==> src/rtl/oam_dma_engine_pkg.sv <==
// Shared types and default bus addresses for the OAM DMA engine.
// State encoding plus the classic trigger/destination register locations.
package dma_pkg;

    typedef enum logic [2:0] {
        DMA_IDLE,
        DMA_HALT,
        DMA_ALIGN,
        DMA_GET,
        DMA_PUT
    } dma_state_t;

    localparam logic [15:0] DMA_TRIG_ADDR = 16'h4014;
    localparam logic [15:0] DMA_DST_ADDR  = 16'h2004;

endpackage

==> src/rtl/oam_dma_engine_if.sv <==
// CPU-side and bus-side signal bundle for the OAM DMA engine.
// master = CPU/fabric side, slave = the engine.
interface oam_dma_engine_if
    import dma_pkg::*;
#(
    parameter int ADDR_W = 16,
    parameter int DATA_W = 8
);
    logic [ADDR_W-1:0] cpu_addr;
    logic [DATA_W-1:0] cpu_wdata;
    logic              cpu_rw;
    logic              abort;
    logic [DATA_W-1:0] bus_rdata;
    logic              cpu_halt;
    logic              dma_oe;
    logic [ADDR_W-1:0] dma_addr;
    logic              dma_rw;
    logic [DATA_W-1:0] dma_wdata;
    logic              busy;
    logic              done;
    logic              aborted;

    modport master (
        output cpu_addr, cpu_wdata, cpu_rw, abort, bus_rdata,
        input  cpu_halt, dma_oe, dma_addr, dma_rw, dma_wdata,
        input  busy, done, aborted
    );

    modport slave (
        input  cpu_addr, cpu_wdata, cpu_rw, abort, bus_rdata,
        output cpu_halt, dma_oe, dma_addr, dma_rw, dma_wdata,
        output busy, done, aborted
    );

endinterface

==> src/rtl/oam_dma_engine.sv <==
// Page-to-register DMA: halts the CPU, then alternates GET/PUT bus cycles
// copying LEN bytes from {page, idx} to a fixed destination register.
module oam_dma_engine
    import dma_pkg::*;
#(
    parameter int              ADDR_W    = 16,
    parameter int              DATA_W    = 8,
    parameter int              LEN       = 256,
    parameter logic [ADDR_W-1:0] TRIG_ADDR = ADDR_W'(DMA_TRIG_ADDR),
    parameter logic [ADDR_W-1:0] DST_ADDR  = ADDR_W'(DMA_DST_ADDR),
    parameter bit              ALIGN_EN  = 1'b1
) (
    input logic               clk,
    input logic               n_reset,
    oam_dma_engine_if.slave   bus
);

    localparam int IW = (LEN > 1) ? $clog2(LEN) : 1;
    localparam int PW = ADDR_W - 8;
    localparam logic [IW-1:0] IDX_LAST = IW'(LEN - 1);

    dma_state_t        state_q;
    dma_state_t        state_d;
    logic              parity_q;
    logic [PW-1:0]     page_q;
    logic [IW-1:0]     idx_q;
    logic [DATA_W-1:0] data_q;
    logic              done_q;
    logic              aborted_q;
    logic              trig;
    logic              last;
    logic              stop;

    assign trig = !bus.cpu_rw && (bus.cpu_addr == TRIG_ADDR);
    assign last = (idx_q == IDX_LAST);
    assign stop = (state_q != DMA_IDLE) && bus.abort;

    always_comb begin
        state_d = state_q;
        unique case (state_q)
            DMA_IDLE:  if (trig) state_d = DMA_HALT;
            DMA_HALT: begin
                if (bus.cpu_rw)
                    state_d = (ALIGN_EN && parity_q) ? DMA_ALIGN : DMA_GET;
            end
            DMA_ALIGN: state_d = DMA_GET;
            DMA_GET:   state_d = DMA_PUT;
            DMA_PUT:   state_d = last ? DMA_IDLE : DMA_GET;
            default:   state_d = DMA_IDLE;
        endcase
        // abort overrides everything once a transfer owns the bus
        if (stop) state_d = DMA_IDLE;
    end

    always_ff @(posedge clk or negedge n_reset) begin
        if (!n_reset) begin
            state_q   <= DMA_IDLE;
            parity_q  <= 1'b0;
            page_q    <= '0;
            idx_q     <= '0;
            data_q    <= '0;
            done_q    <= 1'b0;
            aborted_q <= 1'b0;
        end else begin
            state_q   <= state_d;
            parity_q  <= ~parity_q;
            done_q    <= (state_q == DMA_PUT) && last && !bus.abort;
            aborted_q <= stop;
            if (state_q == DMA_IDLE && trig) begin
                page_q <= PW'(bus.cpu_wdata);
                idx_q  <= '0;
            end
            if (state_q == DMA_GET)
                data_q <= bus.bus_rdata;
            if (state_q == DMA_PUT && !last)
                idx_q <= idx_q + 1'b1;
        end
    end

    logic is_get;
    logic is_put;

    assign is_get = (state_q == DMA_GET);
    assign is_put = (state_q == DMA_PUT);

    assign bus.busy      = (state_q != DMA_IDLE);
    assign bus.cpu_halt  = (state_q != DMA_IDLE);
    assign bus.dma_oe    = is_get || is_put;
    assign bus.dma_rw    = !is_put;
    assign bus.dma_wdata = is_put ? data_q : '0;
    assign bus.done      = done_q;
    assign bus.aborted   = aborted_q;

    always_comb begin
        bus.dma_addr = '0;
        if (is_get) bus.dma_addr = {page_q, 8'h00} + ADDR_W'(idx_q);
        if (is_put) bus.dma_addr = DST_ADDR;
    end

endmodule
==> src/flat_wrapper.sv <==
// flat-port wrapper written by rule: the top's interface ports become plain ports
module oam_dma_engine_flat import dma_pkg::*;
#(
    parameter int              ADDR_W    = 16,
    parameter int              DATA_W    = 8,
    parameter int              LEN       = 256,
    parameter logic [ADDR_W-1:0] TRIG_ADDR = ADDR_W'(DMA_TRIG_ADDR),
    parameter logic [ADDR_W-1:0] DST_ADDR  = ADDR_W'(DMA_DST_ADDR),
    parameter bit              ALIGN_EN  = 1'b1
)
  (clk, n_reset, bus_cpu_addr, bus_cpu_wdata, bus_cpu_rw, bus_abort, bus_bus_rdata, bus_cpu_halt, bus_dma_oe, bus_dma_addr, bus_dma_rw, bus_dma_wdata, bus_busy, bus_done, bus_aborted);
  oam_dma_engine_if #(.ADDR_W(ADDR_W), .DATA_W(DATA_W)) bus_i ();
  input logic clk;
  input logic n_reset;
  input wire logic [$bits(bus_i.cpu_addr)-1:0] bus_cpu_addr;
  input wire logic [$bits(bus_i.cpu_wdata)-1:0] bus_cpu_wdata;
  input wire logic [$bits(bus_i.cpu_rw)-1:0] bus_cpu_rw;
  input wire logic [$bits(bus_i.abort)-1:0] bus_abort;
  input wire logic [$bits(bus_i.bus_rdata)-1:0] bus_bus_rdata;
  output wire logic [$bits(bus_i.cpu_halt)-1:0] bus_cpu_halt;
  output wire logic [$bits(bus_i.dma_oe)-1:0] bus_dma_oe;
  output wire logic [$bits(bus_i.dma_addr)-1:0] bus_dma_addr;
  output wire logic [$bits(bus_i.dma_rw)-1:0] bus_dma_rw;
  output wire logic [$bits(bus_i.dma_wdata)-1:0] bus_dma_wdata;
  output wire logic [$bits(bus_i.busy)-1:0] bus_busy;
  output wire logic [$bits(bus_i.done)-1:0] bus_done;
  output wire logic [$bits(bus_i.aborted)-1:0] bus_aborted;
  assign bus_i.cpu_addr = bus_cpu_addr;
  assign bus_i.cpu_wdata = bus_cpu_wdata;
  assign bus_i.cpu_rw = bus_cpu_rw;
  assign bus_i.abort = bus_abort;
  assign bus_i.bus_rdata = bus_bus_rdata;
  assign bus_cpu_halt = bus_i.cpu_halt;
  assign bus_dma_oe = bus_i.dma_oe;
  assign bus_dma_addr = bus_i.dma_addr;
  assign bus_dma_rw = bus_i.dma_rw;
  assign bus_dma_wdata = bus_i.dma_wdata;
  assign bus_busy = bus_i.busy;
  assign bus_done = bus_i.done;
  assign bus_aborted = bus_i.aborted;
  oam_dma_engine #(.ADDR_W(ADDR_W), .DATA_W(DATA_W), .LEN(LEN), .TRIG_ADDR(TRIG_ADDR), .DST_ADDR(DST_ADDR), .ALIGN_EN(ALIGN_EN)) u_core (.clk(clk), .n_reset(n_reset), .bus(bus_i));
endmodule
==> config.mk <==
export PLATFORM = ihp-sg13g2
export DESIGN_NAME = oam_dma_engine_flat
export DESIGN_NICKNAME = d
export VERILOG_FILES = /design/src/rtl/oam_dma_engine_pkg.sv /design/src/rtl/oam_dma_engine_if.sv /design/src/rtl/oam_dma_engine.sv /design/src/flat_wrapper.sv
export SDC_FILE = /design/constraint.sdc
export NUM_CORES = 1
export LEC_CHECK = 0
export BUFFER_PORTS_ARGS = -buffer_cell sg13g2_buf_2
export CAP_MARGIN = 25
export CORE_UTILIZATION = 40
export CTS_CLUSTER_SIZE = 7
export DETAILED_ROUTE_END_ITERATION = 12
export PLACE_DENSITY = 0.7
export SYNTH_ARGS = -nofsm -noshare
export SYNTH_HDL_FRONTEND = slang
export SYNTH_SLANG_ARGS = --single-unit
==> constraint.sdc <==
create_clock -name clk -period 1.35 [get_ports clk]
set_clock_uncertainty 0.2 [all_clocks]
set_input_delay 0.405 -clock clk [delete_from_list [all_inputs] [get_ports clk]]
set_output_delay 0.405 -clock clk [all_outputs]
set_load 0.02 [all_outputs]
==> results of run 1 <==
critical path, cell delays in order, from the launching register on:
cell and delay (ps):
dfrbpq_2 200, nand2_2 60, nor2_2 140, buf_8 120
a21o_1 130, buf_8 90
state kept, by name, indices dropped and copies added, names as in the netlist:
| register | flops |
|---|---|
| u_core.bus.aborted | 1 |
| u_core.bus.done | 1 |
| u_core.data_q | 8 |
| u_core.idx_q | 8 |
| u_core.page_q | 8 |
| u_core.parity_q | 1 |
| u_core.state_q | 3 |
kinds of logic (layout without fill, tap and decap cells):
logic type,after synthesis,after routing,share of synthesized area (%)
simple gates,69,69,23.4
xor+xnor,1,1,0.508
buf+inv,13,133,3.62
compound gates,25,25,9.01
flops,30,30,51.4
mux,19,19,12.1
final cells by class:
cell class	instances	share of cell area, %
sequential	30	33.9
inverter	5	0.792
clock buffer	9	3.00
timing repair buffer	117	31.4
clock inverter	2	0.250
multi-input combinational	114	30.6
stage by stage:
step           total power [mW]  hold slack (ps)  instance area [um^2]  setup slack (ps)
2_1_floorplan              1.69             22.8                  2910             -83.8
3_3_place_gp               1.83             38.5                  3670              -147
3_5_place_dp               1.84             38.0                  3670              -168
4_1_cts                    2.38             47.4                  4270              -209
5_1_grt                    2.52             51.5                  4350              -285
6_report                   2.42             44.9                  4350              -212
cells in the mapped netlist, drive strengths merged, types with 4 or more instances:
library cell and count:
dfrbpq 30, and2 23, mux2 19, o21ai 14
nand3 9, buf 8, nor3 7, nand2 6
a21o 5, inv 5, nor2 4
final timing paths:
| kind | to | slack (ps) | cells after the start |
|---|---|---|---|
| setup / recovery | bus_dma_addr[2] | -210 | 5 |
| hold / removal | u_core.parity_q | 40 | 1 |
| hold reg to reg | u_core.parity_q | 40 | 1 |
| setup reg to reg | u_core.page_q[2] | -160 | 8 |
| min in group asynchronous | u_core.idx_q[1] | 210 | 1 |
| max in group asynchronous | u_core.page_q[1] | 460 | 2 |
layer usage:
layer	vias up	wire length [um]	track usage [%]	part of all wire, %
Metal5	-	0	0	0
Metal4	0	147	0.266	2.2
Metal3	27	2910	10.0	44
Metal2	640	3570	17.6	54
Metal1	818	-	-	-
where the power goes:
group	switching (mW)	internal [mW]
registers	0.0858	1.40
logic	0.196	0.282
clock network	0.211	0.248
timing repair:
item | 4_1_cts | 5_1_grt
setup buffers | 16 | 9
gates resized for setup | 36 | 12
endpoints found under the setup margin | 36 | 46
pin swaps | 17 | 7
==> qor.yml, run 1 <==
outcome:
  status: "finished, violations left"
  violations: "setup timing"
timing:
  timing.final.crit_share_pct: 116
  hold_viol_final: 0
  drv_fanout: 0
  setup_viol: 46
  rsz0062_at_grt: "yes"
  min_period_ps: 1560
  tns_ps: -7320
  maxSlewViolCount: 0
  fin_ws_ps: -212
  slew_headroom_pct: 91.4
  tightest_slew_ps: 215
  timing.fmax_ghz: 0.640
cts:
  clock_sinks: 30
  numCtsBuffers: 9
  clock_path_buffers: 2
  worst_setup_hold_path_clk_slew_ps: 40
  hold_buffers: 0
  htreeDepth: 3
  insertion_delay_ps: 220
  cts_tree: "done"
  clock-root-buffer: "buf_4"
cells_and_area:
  area_growth_pct: 52.3
  final_common_cell: "buf_2"
  multiInputGateArea_mm2: 0.00133
  layout_common_cells: "buf_2 (57), buf_1 (34), dfrbpq_1 (27)"
  regArea_mm2: 0.00148
  num-nets-final: 313
  final_util_pct: 65.3
  antenna_cells: 0
  instances_no_fill: 277
  layout-drive-gt1-share_pct: 41.9
  fillerInstances: 318
setup_path:
  endpoint_kind: "output port"
  reg2reg_from: "u_core.state_q[1]"
  crit_start: "u_core.state_q[0]"
  arrival_ps: 960
  crit_fanout: 6
  crit_required_ps: 750
  path_class: "register to output port"
  start_kind: "register"
routing:
  routed_wirelength_mm: 6.63
  drcViolationCount: 0
  vias: 1485
  first_iter_violations: 106
  wl_per_cell_um: 23.9
  dr.pass1.iters: 4
  via_per_inst: 5.36
  drtAntennaViolNets: 0
hold_path:
  hold_path_startpoint: "u_core.parity_q"
  min_path_type: "register to register"
global_route:
  grt_pass1_vias: 1588
  antenna_found_initial: 0
  grt_max_degree: 9
  grt_pass1_wl_mm: 10.5
  grt_use_total_pct: 6.74
  grt_overflow: 0
floorplan:
  core_area_mm2: 0.00667
  dieArea_mm2: 0.0143
  tapCellCount: 0
  num_rows: 21
  die_h_um: 120
  io_pins: 66
  die_w_um: 120
  start_util_pct: 42.9
synth:
  synth_top_area_share_pct: 51.4
  syn-cell-area_mm2: 0.00286
  synth_top_cells_by_area: "dfrbpq_1 (51%), mux2_1 (12%), and2_1 (7.3%)"
  yosysTopAreaCell: "dfrbpq_1"
  yosysWarnings: 1
  synth_cell_types: 29
  ys_seq_area_share_pct: 51.4
  synth_ff_type: "dfrbpq_1"
  postSynthCellCount: 157
  syn_area_per_cell_um2: 18.2
  syn-num-nets: 193
  ys_ff_latch: 30
pwr:
  power_density_mw_per_mm2: 556
  ir_worst_vdd_mv: 8.29
  leakage_nw: 187
placement:
  dp_hpwl_mm: 4.92
  io_buffers: 65
  gp_congestion: 0.576
  dp_cells: 245
job:
  cap_violations: 0
Power figures use the tool's default switching activity.
==> run 2, diff against run 1 <==
--- a/config.mk
+++ b/config.mk
@@ -10,6 +10,7 @@
 export CORE_UTILIZATION = 40
 export CTS_CLUSTER_SIZE = 7
 export DETAILED_ROUTE_END_ITERATION = 12
+export HOLD_SLACK_MARGIN = 0.08
 export PLACE_DENSITY = 0.7
 export SYNTH_ARGS = -nofsm -noshare
 export SYNTH_HDL_FRONTEND = slang
==> run 2 against run 1 <==
  * The flow still finishes with violations (setup timing)
  * Flip-flop and latch count stayed put
  * Hold slack better by 71 ps
  * Combinational power hardly changed
  * Worst setup slack worse by 9.8 ps
  * Power hardly changed
  * Maximum frequency is 0.62% lower
  * Final cell count is 0.36% higher
  * Non-clock buffer count is 1 higher
  * Clock power hardly changed
  * Sequential power hardly changed
  * Critical path type unchanged
  * Critical endpoint unchanged
==> qor.yml, run 2 (same netlist as run 1, synthesis figures left out) <==
setup_path:
  crit_required_ps: 750  # about the same
  crit_path_cell_trace: "buf_1, nor2_2, and2_2, buf_2, a21o_1, buf_8"
  arrival_ps: 970  # about the same
  endpoint_kind: "output port"
  path_class: "register to output port"
  slowest_delay_ps: 200  # about the same
  crit_fanout: 4  # -2
  cp_slowest_cell: "dfrbpq_2"
  start_kind: "register"
routing:
  routed_wirelength_mm: 6.70  # +1.1%
  first_iter_violations: 139  # +31%
  drcViolationCount: 0  # unchanged
  dr.pass1.iters: 4  # unchanged
  wl_per_cell_um: 24.1  # +0.75%
  drtAntennaViolNets: 0  # unchanged
  via_per_inst: 5.41  # +0.92%
  vias: 1504  # +1.3%
floorplan:
  num_rows: 21  # unchanged
  die_w_um: 120  # unchanged
  tapCellCount: 0  # unchanged
  dieArea_mm2: 0.0143  # unchanged
  die_h_um: 120  # unchanged
  core_area_mm2: 0.00667  # unchanged
  io_pins: 66  # unchanged
  start_util_pct: 42.9  # unchanged
cells_and_area:
  area_growth_pct: 52.9
  final_common_cell: "buf_2"
  layout_common_cells: "buf_2 (57), buf_1 (34), dfrbpq_1 (27)"
  fillerInstances: 317  # -0.31%
  antenna_cells: 0  # unchanged
  final_util_pct: 65.5  # +0.24 points
  top_regs: "u_core.data_q: 8 flops, u_core.idx_q: 8 flops, u_core.page_q: 8 flops"
  instances_no_fill: 278  # +0.36%
  num-nets-final: 314  # +0.32%
  layout-drive-gt1-share_pct: 41.7  # -0.15 points
  fin_area_mm2: 0.00437  # +0.38%
cts:
  cts_tree: "done"
  numCtsBuffers: 9  # unchanged
  clock-root-buffer: "buf_4"
  clock_sinks: 30  # unchanged
  htreeDepth: 3  # unchanged
  insertion_delay_ps: 220  # about the same
  clock_path_buffers: 2  # unchanged
  worst_setup_hold_path_clk_slew_ps: 40  # about the same
global_route:
  grt_max_degree: 9  # unchanged
  grt_use_total_pct: 6.77  # +0.022 points
  grt_pass1_wl_mm: 10.5  # +0.41%
  grt_pass1_vias: 1595  # +0.44%
  grt_overflow: 0  # unchanged
  antenna_found_initial: 0  # unchanged
outcome:
  status: "finished, violations left"
  violations: "setup timing"
timing:
  tightest_slew_ps: 220  # +4.22 ps
  drv_fanout: 0  # unchanged
  min_period_ps: 1570  # +9.76 ps
  slew_headroom_pct: 91.2  # -0.17 points
  timing.fmax_ghz: 0.636  # -0.62%
  maxSlewViolCount: 0  # unchanged
  fin_ws_ps: -222  # -9.76 ps
  hold_viol_final: 0  # unchanged
  fin_hold_ws_ps: 116  # +71.5 ps
  rsz0062_at_grt: "yes"
  setup_viol: 46  # unchanged
  timing.final.crit_share_pct: 116  # +0.72 points
pwr:
  ir_worst_vdd_mv: 8.22  # -0.87%
  power_mw: 2.42  # about the same
  clockPowerShare_pct: 18.9  # about the same
  switchingPower_mw: 0.496  # +0.43%
  p_seq_share_pct: 61.2  # about the same
  swShare_pct: 20.5  # +0.069 points
  power_density_mw_per_mm2: 554  # -0.28%
  leakage_nw: 187  # -0.43%
  pwr-share-comb_pct: 19.8  # about the same
  internal_power_mw: 1.93  # about the same
placement:
  gp_congestion: 0.576  # unchanged
  dp_hpwl_mm: 4.92  # unchanged
  post_dp_cell_area_mm2: 0.00367  # unchanged
  dp_cells: 245  # unchanged
  io_buffers: 65  # unchanged
hold_path:
  min_path_type: "register to register"
job:
  cap_violations: 0  # unchanged
==> run 2: changes by cell type in the layout (fill, tap and decap cells not counted) <==
cell and delta:
dlygate4sd3_1 +1
==> run 2: worst paths after layout <==
check	from	endpoint	slack (ps)	cells past startpoint
max	u_core.state_q[0]	bus_dma_addr[2]	-220	6
min	u_core.page_q[0]	u_core.page_q[0]	120	1
max reg2reg	u_core.state_q[1]	u_core.page_q[2]	-160	8
min reg2reg	u_core.page_q[0]	u_core.page_q[0]	120	1
max in group asynchronous	n_reset	u_core.page_q[1]	450	2
min in group asynchronous	n_reset	u_core.idx_q[1]	210	1
==> run 2: worst max-delay path, delay by kind of cell (launching register included) <==
| kind | cells | cell delay, ps |
|---|---|---|
| AO/OA/AOI/OAI | 1 | 100 |
| flip-flops | 1 | 200 |
| AND/OR/NAND/NOR | 2 | 190 |
| buffers and inverters | 3 | 260 |
==> run 2: through the flow <==
step	setup WS (ps)	TNS (ps)
global placement	-147	-2150
global route	-294	-11120
floorplan	-83.8	-674
finish	-222	-7640
detailed placement	-168	-2280
CTS	-209	-5240
==> run 2: cell type report <==
class | instances | area (um^2) | area share (%)
inverters | 5 | 34.5 | 0.789
clock buffers | 9 | 131 | 2.99
clock inverters | 2 | 10.9 | 0.249
repair buffers | 118 | 1380 | 31.7
flip-flops and latches | 30 | 1480 | 33.8
multi-input cells | 114 | 1330 | 30.5
==> run 2: power by group through the flow <==
stage	combinational [mW]	sequential, mW	clock [mW]
finish	0.480	1.48	0.459
global route	0.521	1.50	0.508
CTS	0.438	1.48	0.469
detailed placement	0.350	1.49	0
global placement	0.347	1.48	0
floorplan	0.218	1.48	0
==> run 2: per-layer routing <==
| layer | global-route usage [%] | wire length, um |
|---|---|---|
| Metal2 | 17.7 | 3540 |
| Metal3 | 10.1 | 2950 |
| Metal4 | 0.266 | 202 |
| Metal5 | 0 | 7 |
==> run 2: repair_timing <==
item | CTS | global route
pin swaps | 17 | 7
endpoints found under the hold margin | 1 | 0
gates resized for setup | 36 | 12
hold buffers | 1 | 0
endpoints found under the setup margin | 36 | 46
setup buffers | 16 | 9
